<file path="config.mk">
export PLATFORM = ihp-sg13g2
export DESIGN_NAME = bk_pulse_mon
export DESIGN_NICKNAME = d
export VERILOG_FILES = /design/src/rtl/bk_pulse_mon_pkg.sv /design/src/rtl/bk_pulse_ch_mon.sv /design/src/rtl/bk_pulse_mon.sv
export SDC_FILE = /design/constraint.sdc
export NUM_CORES = 1
export LEC_CHECK = 0
export ABC_AREA = 0
export BUFFER_PORTS_ARGS = -buffer_cell sg13g2_buf_2
export CAP_MARGIN = 40
export CORE_ASPECT_RATIO = 1.75
export CORE_MARGIN = 20
export CORE_UTILIZATION = 59
export DETAILED_ROUTE_END_ITERATION = 7
export GPL_TIMING_DRIVEN = 0
export PLACE_DENSITY = 0.85
export SKIP_CTS_REPAIR_TIMING = 1
export SLEW_MARGIN = 20
export SYNTH_ARGS = -nofsm -noshare
export SYNTH_HDL_FRONTEND = slang
export SYNTH_SLANG_ARGS = --single-unit
export TNS_END_PERCENT = 5
</file>
<file path="constraint.sdc">
create_clock -name i_clk_25m -period 1.75 [get_ports i_clk_25m]
set_clock_uncertainty 0.1 [all_clocks]
set_input_delay 0.0875 -clock i_clk_25m [delete_from_list [all_inputs] [get_ports i_clk_25m]]
set_output_delay 0.0875 -clock i_clk_25m [all_outputs]
set_load 0.05 [all_outputs]
</file>
<file path="src/rtl/bk_pulse_mon_pkg.sv">
// Shared definitions for the breakdown feedback pulse monitor and its pulse generator.
// State encoding and nominal pulse timing, in 25 MHz cycles.
package bk_pulse_mon_pkg;

    typedef enum logic [1:0] {
        ST_ARM  = 2'd0,
        ST_HIGH = 2'd1,
        ST_LOW  = 2'd2
    } bk_state_e;

    localparam int BK_PULSE_W     = 876;
    localparam int BK_PERIOD      = 500002;
    localparam int BK_HALF        = 250001;
    localparam int BK_SYNC_STAGES = 2;

endpackage

</file>
<file path="src/rtl/bk_pulse_ch_mon.sv">
// One feedback channel: synchroniser, optional glitch filter (BK_GLITCH_FILTER_EN),
// width/interval counters and the ARM/HIGH/LOW checker FSM.
module bk_pulse_ch_mon
    import bk_pulse_mon_pkg::*;
#(
`ifdef BK_GLITCH_FILTER_EN
    parameter int GLITCH_CYC = 4,
`endif
    parameter int CNT_W      = 19,
    parameter int WID_W      = 12,
    parameter int WIDTH_MIN  = 800,
    parameter int WIDTH_MAX  = 950,
    parameter int PERIOD_MIN = 200000,
    parameter int PERIOD_MAX = 510000
) (
    input  logic             i_clk_25m,
    input  logic             i_rst_n,
    input  logic             bk_pulse,
    input  logic             clr,
    output logic             width_err,
    output logic             period_err,
    output logic             timeout,
    output logic             pulse_ok,
    output logic [WID_W-1:0] width,
    output logic [CNT_W-1:0] period
);

    localparam int SYNC_N = BK_SYNC_STAGES;
    localparam logic [WID_W-1:0] W_ONE = WID_W'(1);
    localparam logic [WID_W-1:0] W_MIN = WID_W'(WIDTH_MIN);
    localparam logic [WID_W-1:0] W_MAX = WID_W'(WIDTH_MAX);
    localparam logic [WID_W-1:0] W_ERR = WID_W'(WIDTH_MAX + 1);
    localparam logic [CNT_W-1:0] P_ONE = CNT_W'(1);
    localparam logic [CNT_W-1:0] P_MIN = CNT_W'(PERIOD_MIN);
    localparam logic [CNT_W-1:0] P_TMO = CNT_W'(PERIOD_MAX + 1);

    logic [SYNC_N-1:0] sync_q;
    logic [SYNC_N-1:0] vld_pipe;
    logic              lvl, lvl_d, rise, fall;

    // vld_pipe marks when the sync chain holds real input samples; until then lvl_d
    // is pinned high so a pulse already in flight at reset release is not seen as a rise.
    always_ff @(posedge i_clk_25m or negedge i_rst_n) begin
        if (!i_rst_n) begin
            sync_q   <= '0;
            vld_pipe <= '0;
            lvl_d    <= 1'b1;
        end else begin
            sync_q   <= {sync_q[SYNC_N-2:0], bk_pulse};
            vld_pipe <= {vld_pipe[SYNC_N-2:0], 1'b1};
            lvl_d    <= vld_pipe[SYNC_N-1] ? lvl : 1'b1;
        end
    end

`ifdef BK_GLITCH_FILTER_EN
    localparam int GW = $clog2(GLITCH_CYC) + 1;
    logic [GW-1:0] stab_cnt;

    always_ff @(posedge i_clk_25m or negedge i_rst_n) begin
        if (!i_rst_n) begin
            lvl      <= 1'b1;
            stab_cnt <= '0;
        end else if (!vld_pipe[SYNC_N-1] || sync_q[SYNC_N-1] == lvl) begin
            stab_cnt <= '0;
        end else if (stab_cnt == GW'(GLITCH_CYC - 1)) begin
            lvl      <= sync_q[SYNC_N-1];
            stab_cnt <= '0;
        end else begin
            stab_cnt <= stab_cnt + 1'b1;
        end
    end
`else
    assign lvl = sync_q[SYNC_N-1];
`endif

    assign rise = lvl & ~lvl_d;
    assign fall = ~lvl & lvl_d;

    bk_state_e        st, st_n;
    logic [WID_W-1:0] wid, wid_n, wid_inc, width_n;
    logic [CNT_W-1:0] per, per_n, per_inc, period_n;
    logic             werr_n, perr_n, tmo_n, ok_n;
    logic             rise_legal, rise_legal_n, tmo_hit;

    assign wid_inc = (wid == '1) ? wid : wid + 1'b1;
    assign per_inc = (per == '1) ? per : per + 1'b1;
    assign tmo_hit = (per != P_TMO) && (per_inc == P_TMO);

    always_ff @(posedge i_clk_25m or negedge i_rst_n) begin
        if (!i_rst_n) begin
            st         <= ST_ARM;
            wid        <= '0;
            per        <= '0;
            width_err  <= 1'b0;
            period_err <= 1'b0;
            timeout    <= 1'b0;
            pulse_ok   <= 1'b0;
            width      <= '0;
            period     <= '0;
            rise_legal <= 1'b0;
        end else begin
            st         <= st_n;
            wid        <= wid_n;
            per        <= per_n;
            width_err  <= werr_n;
            period_err <= perr_n;
            timeout    <= tmo_n;
            pulse_ok   <= ok_n;
            width      <= width_n;
            period     <= period_n;
            rise_legal <= rise_legal_n;
        end
    end

    always_comb begin
        st_n         = st;
        wid_n        = wid;
        per_n        = per;
        werr_n       = width_err;
        perr_n       = period_err;
        tmo_n        = timeout;
        ok_n         = pulse_ok;
        width_n      = width;
        period_n     = period;
        rise_legal_n = rise_legal;
        if (clr) begin
            st_n         = ST_ARM;
            wid_n        = '0;
            per_n        = '0;
            werr_n       = 1'b0;
            perr_n       = 1'b0;
            tmo_n        = 1'b0;
            ok_n         = 1'b0;
            rise_legal_n = 1'b0;
        end else begin
            case (st)
                ST_ARM: begin
                    if (rise) begin
                        st_n         = ST_HIGH;
                        wid_n        = W_ONE;
                        per_n        = P_ONE;
                        rise_legal_n = 1'b0;
                    end else begin
                        per_n = per_inc;
                        if (tmo_hit) begin
                            tmo_n = 1'b1;
                            ok_n  = 1'b0;
                        end
                    end
                end
                ST_HIGH: begin
                    per_n = per_inc;
                    if (tmo_hit) begin
                        tmo_n = 1'b1;
                        ok_n  = 1'b0;
                    end
                    if (fall) begin
                        width_n = wid;
                        st_n    = ST_LOW;
                        if (wid < W_MIN || wid > W_MAX) begin
                            werr_n = 1'b1;
                            ok_n   = 1'b0;
                        end else if (rise_legal) begin
                            ok_n = 1'b1;
                        end
                    end else begin
                        wid_n = wid_inc;
                        // stuck high: flag as soon as the width is provably too long
                        if (wid != W_ERR && wid_inc == W_ERR) begin
                            werr_n = 1'b1;
                            ok_n   = 1'b0;
                        end
                    end
                end
                ST_LOW: begin
                    if (rise) begin
                        period_n = per;
                        st_n     = ST_HIGH;
                        wid_n    = W_ONE;
                        per_n    = P_ONE;
                        if (per < P_MIN) begin
                            perr_n       = 1'b1;
                            ok_n         = 1'b0;
                            rise_legal_n = 1'b0;
                        end else begin
                            rise_legal_n = 1'b1;
                        end
                    end else begin
                        per_n = per_inc;
                        if (tmo_hit) begin
                            tmo_n = 1'b1;
                            ok_n  = 1'b0;
                            st_n  = ST_ARM;
                        end
                    end
                end
                default: st_n = ST_ARM;
            endcase
        end
    end

endmodule

</file>
<file path="src/rtl/bk_pulse_mon.sv">
// Receive-side checker for the breakdown feedback pulses, one bk_pulse_ch_mon per channel.
// Build with BK_GLITCH_FILTER_EN to add the GLITCH_CYC stability filter on each input.
module bk_pulse_mon
    import bk_pulse_mon_pkg::*;
#(
`ifdef BK_GLITCH_FILTER_EN
    parameter int GLITCH_CYC = 4,
`endif
    parameter int NUM_CH     = 2,
    parameter int CNT_W      = 19,
    parameter int WID_W      = 12,
    parameter int WIDTH_MIN  = 800,
    parameter int WIDTH_MAX  = 950,
    parameter int PERIOD_MIN = 200000,
    parameter int PERIOD_MAX = 510000
) (
    input  logic                    i_clk_25m,
    input  logic                    i_rst_n,
    input  logic [NUM_CH-1:0]       i_bk_pulse,
    input  logic                    i_clr_fault,
    output logic [NUM_CH-1:0]       o_width_err,
    output logic [NUM_CH-1:0]       o_period_err,
    output logic [NUM_CH-1:0]       o_timeout,
    output logic [NUM_CH-1:0]       o_pulse_ok,
    output logic [NUM_CH*WID_W-1:0] o_width,
    output logic [NUM_CH*CNT_W-1:0] o_period
);

    logic [NUM_CH-1:0][WID_W-1:0] width_a;
    logic [NUM_CH-1:0][CNT_W-1:0] period_a;

    for (genvar c = 0; c < NUM_CH; c++) begin : g_ch
        bk_pulse_ch_mon #(
`ifdef BK_GLITCH_FILTER_EN
            .GLITCH_CYC (GLITCH_CYC),
`endif
            .CNT_W      (CNT_W),
            .WID_W      (WID_W),
            .WIDTH_MIN  (WIDTH_MIN),
            .WIDTH_MAX  (WIDTH_MAX),
            .PERIOD_MIN (PERIOD_MIN),
            .PERIOD_MAX (PERIOD_MAX)
        ) u_ch (
            .i_clk_25m  (i_clk_25m),
            .i_rst_n    (i_rst_n),
            .bk_pulse   (i_bk_pulse[c]),
            .clr        (i_clr_fault),
            .width_err  (o_width_err[c]),
            .period_err (o_period_err[c]),
            .timeout    (o_timeout[c]),
            .pulse_ok   (o_pulse_ok[c]),
            .width      (width_a[c]),
            .period     (period_a[c])
        );
    end

    // packed per-channel arrays flatten with ch0 in the LSBs
    assign o_width  = width_a;
    assign o_period = period_a;

endmodule
</file>
==> results of run 1 <==
## worst max-delay path, cell delays in order (launching register included)
cell      delay (ns)
dfrbpq_2        0.20
buf_16          0.07
buf_8           0.07
nand4_1         0.10
buf_2           0.12
nor4_2          0.13
buf_2           0.13
buf_1           0.09
buf_2           0.08
nand4_1         0.13
buf_2           0.14
nor3_1          0.12
nand2b_1        0.10
a21oi_1         0.07
## logic make-up (layout without fill, tap and decap cells)
family / Yosys count / in the layout / share of synthesized area
and+or+nand+nor: 248 / 248 / 0.163
AOI/OAI and AO/OA: 200 / 200 / 0.136
buffers and inverters: 148 / 363 / 0.0913
DFF: 146 / 146 / 0.521
muxes: 65 / 65 / 0.0862
xor gates and xnor gates: 2 / 2 / 0.00211
other: 1 / 1 / 0.000529
## flip-flops by register name, summed over array words and instances, names as in the netlist
signal	cells
g_ch.u_ch.width_err	2
g_ch.u_ch.timeout	2
g_ch.u_ch.width	24
g_ch.u_ch.per	38
g_ch.u_ch.sync_q	4
g_ch.u_ch.vld_pipe	2
g_ch.u_ch.wid	24
g_ch.u_ch.period	38
g_ch.u_ch.st	4
g_ch.u_ch.period_err	2
g_ch.u_ch.lvl_d	2
g_ch.u_ch.rise_legal	2
g_ch.u_ch.pulse_ok	2
## routing by layer
layer,track usage,vias to the layer above,wire length [um]
Metal1,-,3307,-
Metal2,0.286,3113,15100
Metal3,0.131,362,10500
Metal4,0.00439,2,2420
Metal5,0,-,14
## cell usage after synthesis, types with 3 or more instances
cell / n / share of area
or3_1: 5 / 0.0046
nand2_1: 37 / 0.020
o21ai_1: 112 / 0.074
a21oi_1: 68 / 0.045
buf_8: 9 / 0.015
a22oi_1: 12 / 0.0095
nand3_1: 30 / 0.020
inv_1: 67 / 0.027
nand2b_1: 15 / 0.0099
nor3_1: 20 / 0.013
nand3b_1: 5 / 0.0046
buf_2: 11 / 0.0073
buf_4: 8 / 0.0085
nor2_1: 60 / 0.032
nor2b_1: 10 / 0.0066
nor4_1: 13 / 0.010
and3_1: 7 / 0.0065
nand4_1: 13 / 0.010
dfrbpq_1: 146 / 0.52
or2_1: 9 / 0.0059
a21o_1: 5 / 0.0046
mux2_1: 63 / 0.083
buf_1: 51 / 0.027
a221oi_1: 3 / 0.0032
and2_1: 16 / 0.011
## stage by stage
step	instances	TNS, ns	area (um2)	power, uW	util
after floorplan	810	0	13700	4830	-
after global placement	883	-58.32	14400	4950	0.638
after detailed placement	943	-7.57	14800	4970	0.658
after CTS	1006	-8.51	16400	8860	0.728
after global routing	1025	-0.350	16800	9080	0.745
final	1025	-0.0328	16800	8870	0.745
## path summary, 6_finish.rpt
check                                  startpoint                       to  slack [ns]  cells past startpoint
max                           g_ch[1].u_ch.per[7]     g_ch[1].u_ch.per[17]       -0.03                     13
min                                   i_clr_fault   g_ch[1].u_ch.period[1]        0.03                      4
max reg2reg                   g_ch[1].u_ch.per[7]     g_ch[1].u_ch.per[17]       -0.03                     13
min reg2reg                g_ch[1].u_ch.sync_q[0]   g_ch[1].u_ch.sync_q[1]        0.09                      0
max in group asynchronous                 i_rst_n      g_ch[0].u_ch.per[1]        0.48                      6
min in group asynchronous                 i_rst_n  g_ch[1].u_ch.period[18]        0.21                      3
## power by group through the flow
| stage | combinational [uW] | clock [uW] | sequential [uW] |
|---|---|---|---|
| 3_3_place_gp | 303 | 0 | 4650 |
| 5_1_grt | 383 | 4100 | 4600 |
| 2_1_floorplan | 166 | 0 | 4670 |
| 4_1_cts | 340 | 3920 | 4600 |
| 3_5_place_dp | 336 | 0 | 4640 |
| 6_report | 350 | 3920 | 4600 |
## layout make-up
| type | instances | area (um2) |
|---|---|---|
| Timing Repair Buffer | 152 | 1380 |
| Clock inverter | 14 | 76.2 |
| Sequential cell | 146 | 7150 |
| Multi-Input combinational cell | 515 | 5330 |
| Buffer | 81 | 974 |
| Inverter | 67 | 365 |
| Tie cell | 1 | 7.26 |
| Fill cell | 960 | 5750 |
| Clock buffer | 49 | 1500 |
==> impl_metrics.json, run 1 <==
{
  "status": "finished, violations left",
  "failed_checks": "fanout limit, setup timing",
  "antenna_found_initial": 0,
  "gp_congestion": 0.503,
  "final_nets": 1018,
  "die_area_um2": 37600,
  "drv_fanout": 1,
  "wl_per_cell_um": 27.4,
  "die_w_um": 155,
  "power_leakage_uw": 0.492,
  "hp-class": "input pin to flip-flop",
  "powerDensity_nw_per_um2": 528,
  "start_kind": "flip-flop",
  "numPortBuffers": 73,
  "syn_inst": 810,
  "setup_viol": 1,
  "first_pass_iters": 4,
  "hold-worst-slack_ns": 0.0287,
  "timing.final.ws_setup_ns": -0.0328,
  "cellInternalPower_uw": 7430,
  "period_minus_slack_ns": 1.78,
  "slew_viol_final": 0,
  "ys_types": 34,
  "clk_path_buf_depth": 3,
  "viasPerCell": 6.62,
  "num_antenna_cells": 0,
  "drive_gt1_frac": 0.179,
  "hold_violations": 0,
  "max_freq_mhz": 561,
  "drc": 0,
  "tap_cells": 0,
  "dp_slack_ns": -0.342,
  "tightest_slew_ns": 0.533,
  "grt_usage": 0.101,
  "yosys_warnings": 1,
  "htreeDepth": 5,
  "dp_hpwl_um": 20100,
  "clkPwrFrac": 0.442,
  "synth.cell_area_um2": 13700,
  "numClockSinks": 146,
  "power.share.combinational": 0.039,
  "cts_root_buf": "buf_8",
  "cp-end-kind": "flip-flop",
  "synth-seq-area-share": 0.521,
  "worstSkewPairLatency_ns": 0.37,
  "start_util": 0.609,
  "syn_nets": 815,
  "num_vias": 6784,
  "peakVddDrop_mv": 8.02,
  "grt_pass1_wl_um": 43000,
  "synth_ff_type": "dfrbpq_1",
  "critPathMaxFanout": 8,
  "worstPathRequired_ns": 1.89,
  "max_cap_viol_count": 0,
  "cts_tree": "done",
  "clk_pin_slew_worst_paths_ns": 0.03,
  "min_period_over_period": 1.02,
  "core_um2": 22500,
  "area_delta_synth_final_pct": 22.3,
  "switching_share": 0.162,
  "cts_buffers": 49,
  "ys_seq_elements": 146,
  "ant_nets": 0,
  "switching_power_uw": 1440,
  "final_common_cell": "dfrbpq_1",
  "drt-initial-drc-count": 580,
  "final_cell_mix": "dfrbpq_1 (145), o21ai_1 (112), buf_1 (107)",
  "maxSlewHeadroom": 0.788,
  "worstPathArrival_ns": 1.92,
  "sequentialPowerShare": 0.519,
  "drt-total-wl_um": 28100,
  "die_h_um": 242,
  "ios": 75,
  "grt_pass1_vias": 6262,
  "crit_type": "flip-flop to flip-flop",
  "overflow": 0,
  "syn_area_per_cell_um2": 17.0,
  "grt_start_max_net_pins": 17,
  "rows": 52
}
Note: power is estimated with default switching activity, not from simulation.
==> run 2: changes to the inputs <==
--- a/config.mk
+++ b/config.mk
@@ -10,10 +10,10 @@
 export CAP_MARGIN = 40
 export CORE_ASPECT_RATIO = 1.75
 export CORE_MARGIN = 20
-export CORE_UTILIZATION = 59
+export CORE_UTILIZATION = 64
 export DETAILED_ROUTE_END_ITERATION = 7
 export GPL_TIMING_DRIVEN = 0
-export PLACE_DENSITY = 0.85
+export PLACE_DENSITY = 0.91
 export SKIP_CTS_REPAIR_TIMING = 1
 export SLEW_MARGIN = 20
 export SYNTH_ARGS = -nofsm -noshare
==> constraint.sdc (replaced) <==
create_clock -name i_clk_25m -period 2.1 [get_ports i_clk_25m]
set_clock_uncertainty 0.1 [all_clocks]
set_input_delay 0.105 -clock i_clk_25m [delete_from_list [all_inputs] [get_ports i_clk_25m]]
set_output_delay 0.105 -clock i_clk_25m [all_outputs]
set_load 0.05 [all_outputs]
==> run 2 against run 1 <==
The flow finishes with violations (fanout limit). Worst setup slack better by 0.16 ns. Register-to-register slack better by 0.16 ns. Critical endpoint is now g_ch[1].u_ch.per[9]. Core utilization up 4.7 points. Largest cell class unchanged. Global-route usage up 0.64 points. Sequential power down 17%. Clock power down 17%. First-iteration DRC count up 19%. Design area down 1.7%. Die area down 6.2%. Highest routed layer unchanged. Critical path type unchanged. Critical path depth down 2. Fmax down 9.7%.
==> impl_metrics.json, run 2 (synthesized netlist as in run 1, its figures left out) <==
{
  "grt_start_max_net_pins": 17,
  "hp-start": "i_clr_fault",
  "metal2Wirelength_um": 15100,
  "drive_gt1_frac": 0.158,
  "maxSlewHeadroom": 0.800,
  "clk_pin_slew_worst_paths_ns": 0.03,
  "area_delta_synth_final_pct": 20.3,
  "gp_congestion": 0.493,
  "drc": 0,
  "r2r_start": "g_ch[1].u_ch.per[7]",
  "cts_tree": "done",
  "max_cap_viol_count": 0,
  "numClockSinks": 146,
  "worstPathArrival_ns": 2.08,
  "hp-class": "input pin to flip-flop",
  "fin_tns_setup_ns": 0,
  "start_util": 0.658,
  "dp_slack_ns": 0.0208,
  "first_pass_iters": 5,
  "grt_pass1_vias": 6344,
  "viasPerCell": 6.68,
  "worstSkewPairLatency_ns": 0.36,
  "drt-initial-drc-count": 688,
  "hold_violations": 0,
  "status": "finished, violations left",
  "wl_metal3_um": 10200,
  "ios": 75,
  "n_fill_cell": 804,
  "crit_type": "flip-flop to flip-flop",
  "peakVddDrop_mv": 7.56,
  "overflow": 0,
  "cts_buffers": 49,
  "num_vias": 6802,
  "wl_per_cell_um": 27.2,
  "ant_nets": 0,
  "clk_path_buf_depth": 3,
  "min_period_over_period": 0.940,
  "antenna_found_initial": 0,
  "cp-end-kind": "flip-flop",
  "slew_viol_final": 0,
  "setup_viol": 0,
  "failed_checks": "fanout limit",
  "period_minus_slack_ns": 1.97,
  "top_regs": "g_ch.u_ch.per x38, g_ch.u_ch.period x38",
  "critPathMaxFanout": 8,
  "drt-total-wl_um": 27700,
  "drv_fanout": 1,
  "num_antenna_cells": 0,
  "numPortBuffers": 73,
  "die_area_um2": 35200,
  "start_kind": "flip-flop",
  "max_freq_mhz": 507,
  "tap_cells": 0,
  "cts_root_buf": "buf_8",
  "die_h_um": 234,
  "tightest_slew_ns": 0.501,
  "crit_start": "g_ch[1].u_ch.per[7]",
  "rows": 50,
  "die_w_um": 151,
  "powerDensity_nw_per_um2": 447,
  "htreeDepth": 5,
  "final_nets": 1011,
  "power_leakage_uw": 0.403,
  "dp_hpwl_um": 19500,
  "final_common_cell": "dfrbpq_1",
  "final_cell_mix": "dfrbpq_1 (146), buf_1 (118), o21ai_1 (112)",
  "grt_usage": 0.107,
  "grt_pass1_wl_um": 43000,
  "route.metal4.wl_um": 2360,
  "worstPathRequired_ns": 2.21,
  "timing.final.ws_setup_ns": 0.127,
  "core_um2": 20900,
  "hold-worst-slack_ns": 0.0341
}
-- run 2: cell count changes in the layout (fill, tap and decap cells not counted) --
cell and delta:
nor2b_2 -1, nor3_2 -2, nor3_1 +2, buf_8 -12
dfrbpq_1 +1, buf_1 +11, buf_2 -6, nor2b_1 +1
dfrbpq_2 -1
-- run 2: per-layer routing --
layer,share of wire,track usage
Metal2,0.55,0.301
Metal4,0.085,0.00780
Metal3,0.37,0.136
Metal5,0.00011,0
-- run 2: worst paths after layout --
| kind | slack, ns | depth (start not counted) | end |
|---|---|---|---|
| setup / recovery | 0.13 | 11 | g_ch[1].u_ch.per[9] |
| hold / removal | 0.03 | 4 | g_ch[1].u_ch.period[2] |
| setup reg to reg | 0.13 | 11 | g_ch[1].u_ch.per[9] |
| hold reg to reg | 0.09 | 0 | g_ch[0].u_ch.sync_q[1] |
| max in group asynchronous | 0.96 | 6 | g_ch[1].u_ch.sync_q[0] |
| min in group asynchronous | 0.15 | 3 | g_ch[1].u_ch.vld_pipe[0] |
-- run 2: power by group --
| group | switching [uW] | internal (uW) |
|---|---|---|
| combinational | 192 | 94.2 |
| sequential | 16.8 | 3820 |
| clock | 986 | 2270 |
-- run 2: final cells by class --
type,count,area (um2),share of cell area
Clock inverter,14,76.2,0.00461
Inverter,67,365,0.0221
Tie cell,1,7.26,0.000439
Buffer,81,889,0.0538
Timing Repair Buffer,145,1210,0.0732
Clock buffer,49,1500,0.0911
Multi-Input combinational cell,515,5320,0.322
Sequential cell,146,7150,0.433
-- run 2: stage by stage --
| stage | area [um2] | util | std cells | power [uW] |
|---|---|---|---|---|
| after detailed placement | 14800 | 0.711 | 944 | 4140 |
| final | 16500 | 0.792 | 1018 | 7380 |
| after CTS | 16400 | 0.787 | 1007 | 7390 |
| after global routing | 16500 | 0.792 | 1018 | 7550 |
| after global placement | 14400 | 0.690 | 883 | 4130 |
| after floorplan | 13700 | - | 810 | 4030 |
-- run 2: critical path, cell delays in order (launching register included) --
cell and delay [ns]:
dfrbpq_1 0.22, buf_16 0.10, buf_1 0.14, nand4_1 0.22, nor4_2 0.17, buf_2 0.13, and4_1 0.16, buf_2 0.13
buf_8 0.10, buf_2 0.13, o21ai_1 0.11, o21ai_1 0.09
==> run 3: changes to the inputs <==
--- a/config.mk
+++ b/config.mk
@@ -10,10 +10,12 @@
 export CAP_MARGIN = 40
 export CORE_ASPECT_RATIO = 1.75
 export CORE_MARGIN = 20
-export CORE_UTILIZATION = 64
+export CORE_UTILIZATION = 65
+export CTS_BUF_LIST = sg13g2_buf_4
+export CTS_CLUSTER_DIAMETER = 200
 export DETAILED_ROUTE_END_ITERATION = 7
 export GPL_TIMING_DRIVEN = 0
-export PLACE_DENSITY = 0.91
+export PLACE_DENSITY = 0.92
 export SKIP_CTS_REPAIR_TIMING = 1
 export SLEW_MARGIN = 20
 export SYNTH_ARGS = -nofsm -noshare
==> constraint.sdc (replaced) <==
create_clock -name i_clk_25m -period 2.3 [get_ports i_clk_25m]
set_clock_uncertainty 0.1 [all_clocks]
set_input_delay 0.115 -clock i_clk_25m [delete_from_list [all_inputs] [get_ports i_clk_25m]]
set_output_delay 0.115 -clock i_clk_25m [all_outputs]
set_load 0.05 [all_outputs]
==> run 3 against run 2 <==
Via count is 2.8% lower. The flow still finishes with violations (fanout limit). Sequential share of layout area increased by 2.4 points. Fmax shrank 7.6%. Largest cell class unchanged. Clock power is 55% lower.
==> impl_metrics.json, run 3 (synthesized netlist as in run 1, its figures left out) <==
{
  "grt_start_max_net_pins": 17,
  "setup_viol": 0,
  "htreeDepth": 5,
  "clk_pin_slew_worst_paths_ns": 0.04,
  "area_delta_synth_final_pct": 14.0,
  "drive_gt1_frac": 0.157,
  "crit_type": "flip-flop to flip-flop",
  "peakVddDrop_mv": 4.70,
  "worstPathRequired_ns": 2.45,
  "grt_pass1_wl_um": 42300,
  "cp_cell_sequence": "buf_16, buf_1, nand4_1, nor4_2, and4_1, buf_2, buf_8, buf_1, o21ai_1, o21ai_1",
  "use_metal3": 0.134,
  "drc": 0,
  "cts_buffers": 49,
  "critPathSlowestCell": "nor4_2",
  "viasPerCell": 6.56,
  "drt-initial-drc-count": 619,
  "cp-end-kind": "flip-flop",
  "crit_family": "simple AND/OR/NAND/NOR gates",
  "drv_fanout": 1,
  "first_pass_iters": 5,
  "worstSkewPairLatency_ns": 0.39,
  "hold_violations": 0,
  "placed_cell_area_um2": 14800,
  "rows": 50,
  "cts_root_buf": "buf_4",
  "failed_checks": "fanout limit",
  "status": "finished, violations left",
  "antenna_found_initial": 0,
  "num_antenna_cells": 0,
  "final_common_cell": "dfrbpq_1",
  "drt-total-wl_um": 26500,
  "critPathMaxFanout": 8,
  "worstPathArrival_ns": 2.29,
  "num_vias": 6614,
  "final_cell_area_um2": 15700,
  "power.share.combinational": 0.050,
  "final_nets": 1001,
  "min_period_over_period": 0.929,
  "core_um2": 20700,
  "powerDensity_nw_per_um2": 333,
  "maxSlewHeadroom": 0.816,
  "grtUsagemetal4": 0.0110,
  "die_area_um2": 34800,
  "hold-worst-slack_ns": 0.0961,
  "slowest_delay_ns": 0.41,
  "busiest_layer": "Metal2",
  "numPortBuffers": 73,
  "hp-class": "flip-flop to flip-flop",
  "grtUsagemetal2": 0.295,
  "sequentialPowerShare": 0.670,
  "power_uw": 5210,
  "grt_usage": 0.106,
  "path_buf_inv": 5,
  "period_minus_slack_ns": 2.14,
  "switching_share": 0.164,
  "register_area_um2": 7150,
  "ant_nets": 0,
  "cts_tree": "done",
  "switching_power_uw": 854,
  "final_cell_mix": "dfrbpq_1 (146), o21ai_1 (112), buf_1 (110)",
  "grt_pass1_vias": 6400,
  "power_leakage_uw": 0.413,
  "multi_input_area_um2": 5320,
  "top_regs": "g_ch.u_ch.per x38, g_ch.u_ch.period x38",
  "max_freq_mhz": 468,
  "die_w_um": 150,
  "overflow": 0,
  "dp_hpwl_um": 20000,
  "max_cap_viol_count": 0,
  "clkPwrFrac": 0.280,
  "clk_path_buf_depth": 3,
  "fin_tns_setup_ns": 0,
  "rsz0062_at_grt": "no",
  "n_fill_cell": 886,
  "numClockSinks": 146,
  "start_util": 0.664,
  "slew_viol_final": 0,
  "cellInternalPower_uw": 4350,
  "ios": 75,
  "wl_per_cell_um": 26.3,
  "tap_cells": 0,
  "die_h_um": 232,
  "start_kind": "flip-flop",
  "tightest_slew_ns": 0.461,
  "gp_congestion": 0.491
}
==> run 3: worst paths after layout <==
check	from	to	slack [ns]	cells after the start
setup reg to reg	g_ch[1].u_ch.per[7]	g_ch[1].u_ch.per[9]	0.16	10
setup / recovery	g_ch[1].u_ch.per[7]	g_ch[1].u_ch.per[9]	0.16	10
hold / removal	g_ch[1].u_ch.vld_pipe[0]	g_ch[0].u_ch.vld_pipe[1]	0.1	0
hold reg to reg	g_ch[1].u_ch.vld_pipe[0]	g_ch[0].u_ch.vld_pipe[1]	0.1	0
min in group asynchronous	i_rst_n	g_ch[1].u_ch.per[2]	0.18	3
max in group asynchronous	i_rst_n	g_ch[0].u_ch.period[16]	1.28	5
==> run 3: power groups by stage <==
stage	Clock [uW]	Combinational (uW)	Sequential [uW]
3_3_place_gp	0	228	3540
6_report	1460	260	3490
2_1_floorplan	0	126	3550
3_5_place_dp	0	255	3530
5_1_grt	1590	283	3490
4_1_cts	1460	257	3490
==> run 3: layout make-up <==
| class | count | area share |
|---|---|---|
| flip-flops and latches | 146 | 0.457 |
| multi-input cells | 515 | 0.340 |
| repair buffers | 135 | 0.0728 |
| plain buffers | 81 | 0.0568 |
| clock buffers | 49 | 0.0454 |
| inverters | 67 | 0.0233 |
| clock inverters | 14 | 0.00487 |
| tie cells | 1 | 0.000464 |
==> run 3: worst register-to-register path, delay by kind of cell, from the launching register on <==
| kind | cells | stage delay [ns] |
|---|---|---|
| simple gates | 3 | 0.89 |
| buf+inv | 5 | 0.64 |
| flops | 1 | 0.21 |
| compound gates | 2 | 0.17 |
==> run 3: per-stage QoR <==
stage,utilization,std cells,setup WS (ns)
global placement,0.696,883,0.0846
floorplan,-,810,0.818
detailed placement,0.716,942,0.223
CTS,0.755,1005,0.189
global route,0.757,1008,0.0195
finish,0.757,1008,0.163
==> run 3: metal layers <==
metal,part of all wire,routed length [um]
Metal5,0,0
Metal4,0.088,2330
Metal3,0.37,9810
Metal2,0.54,14400
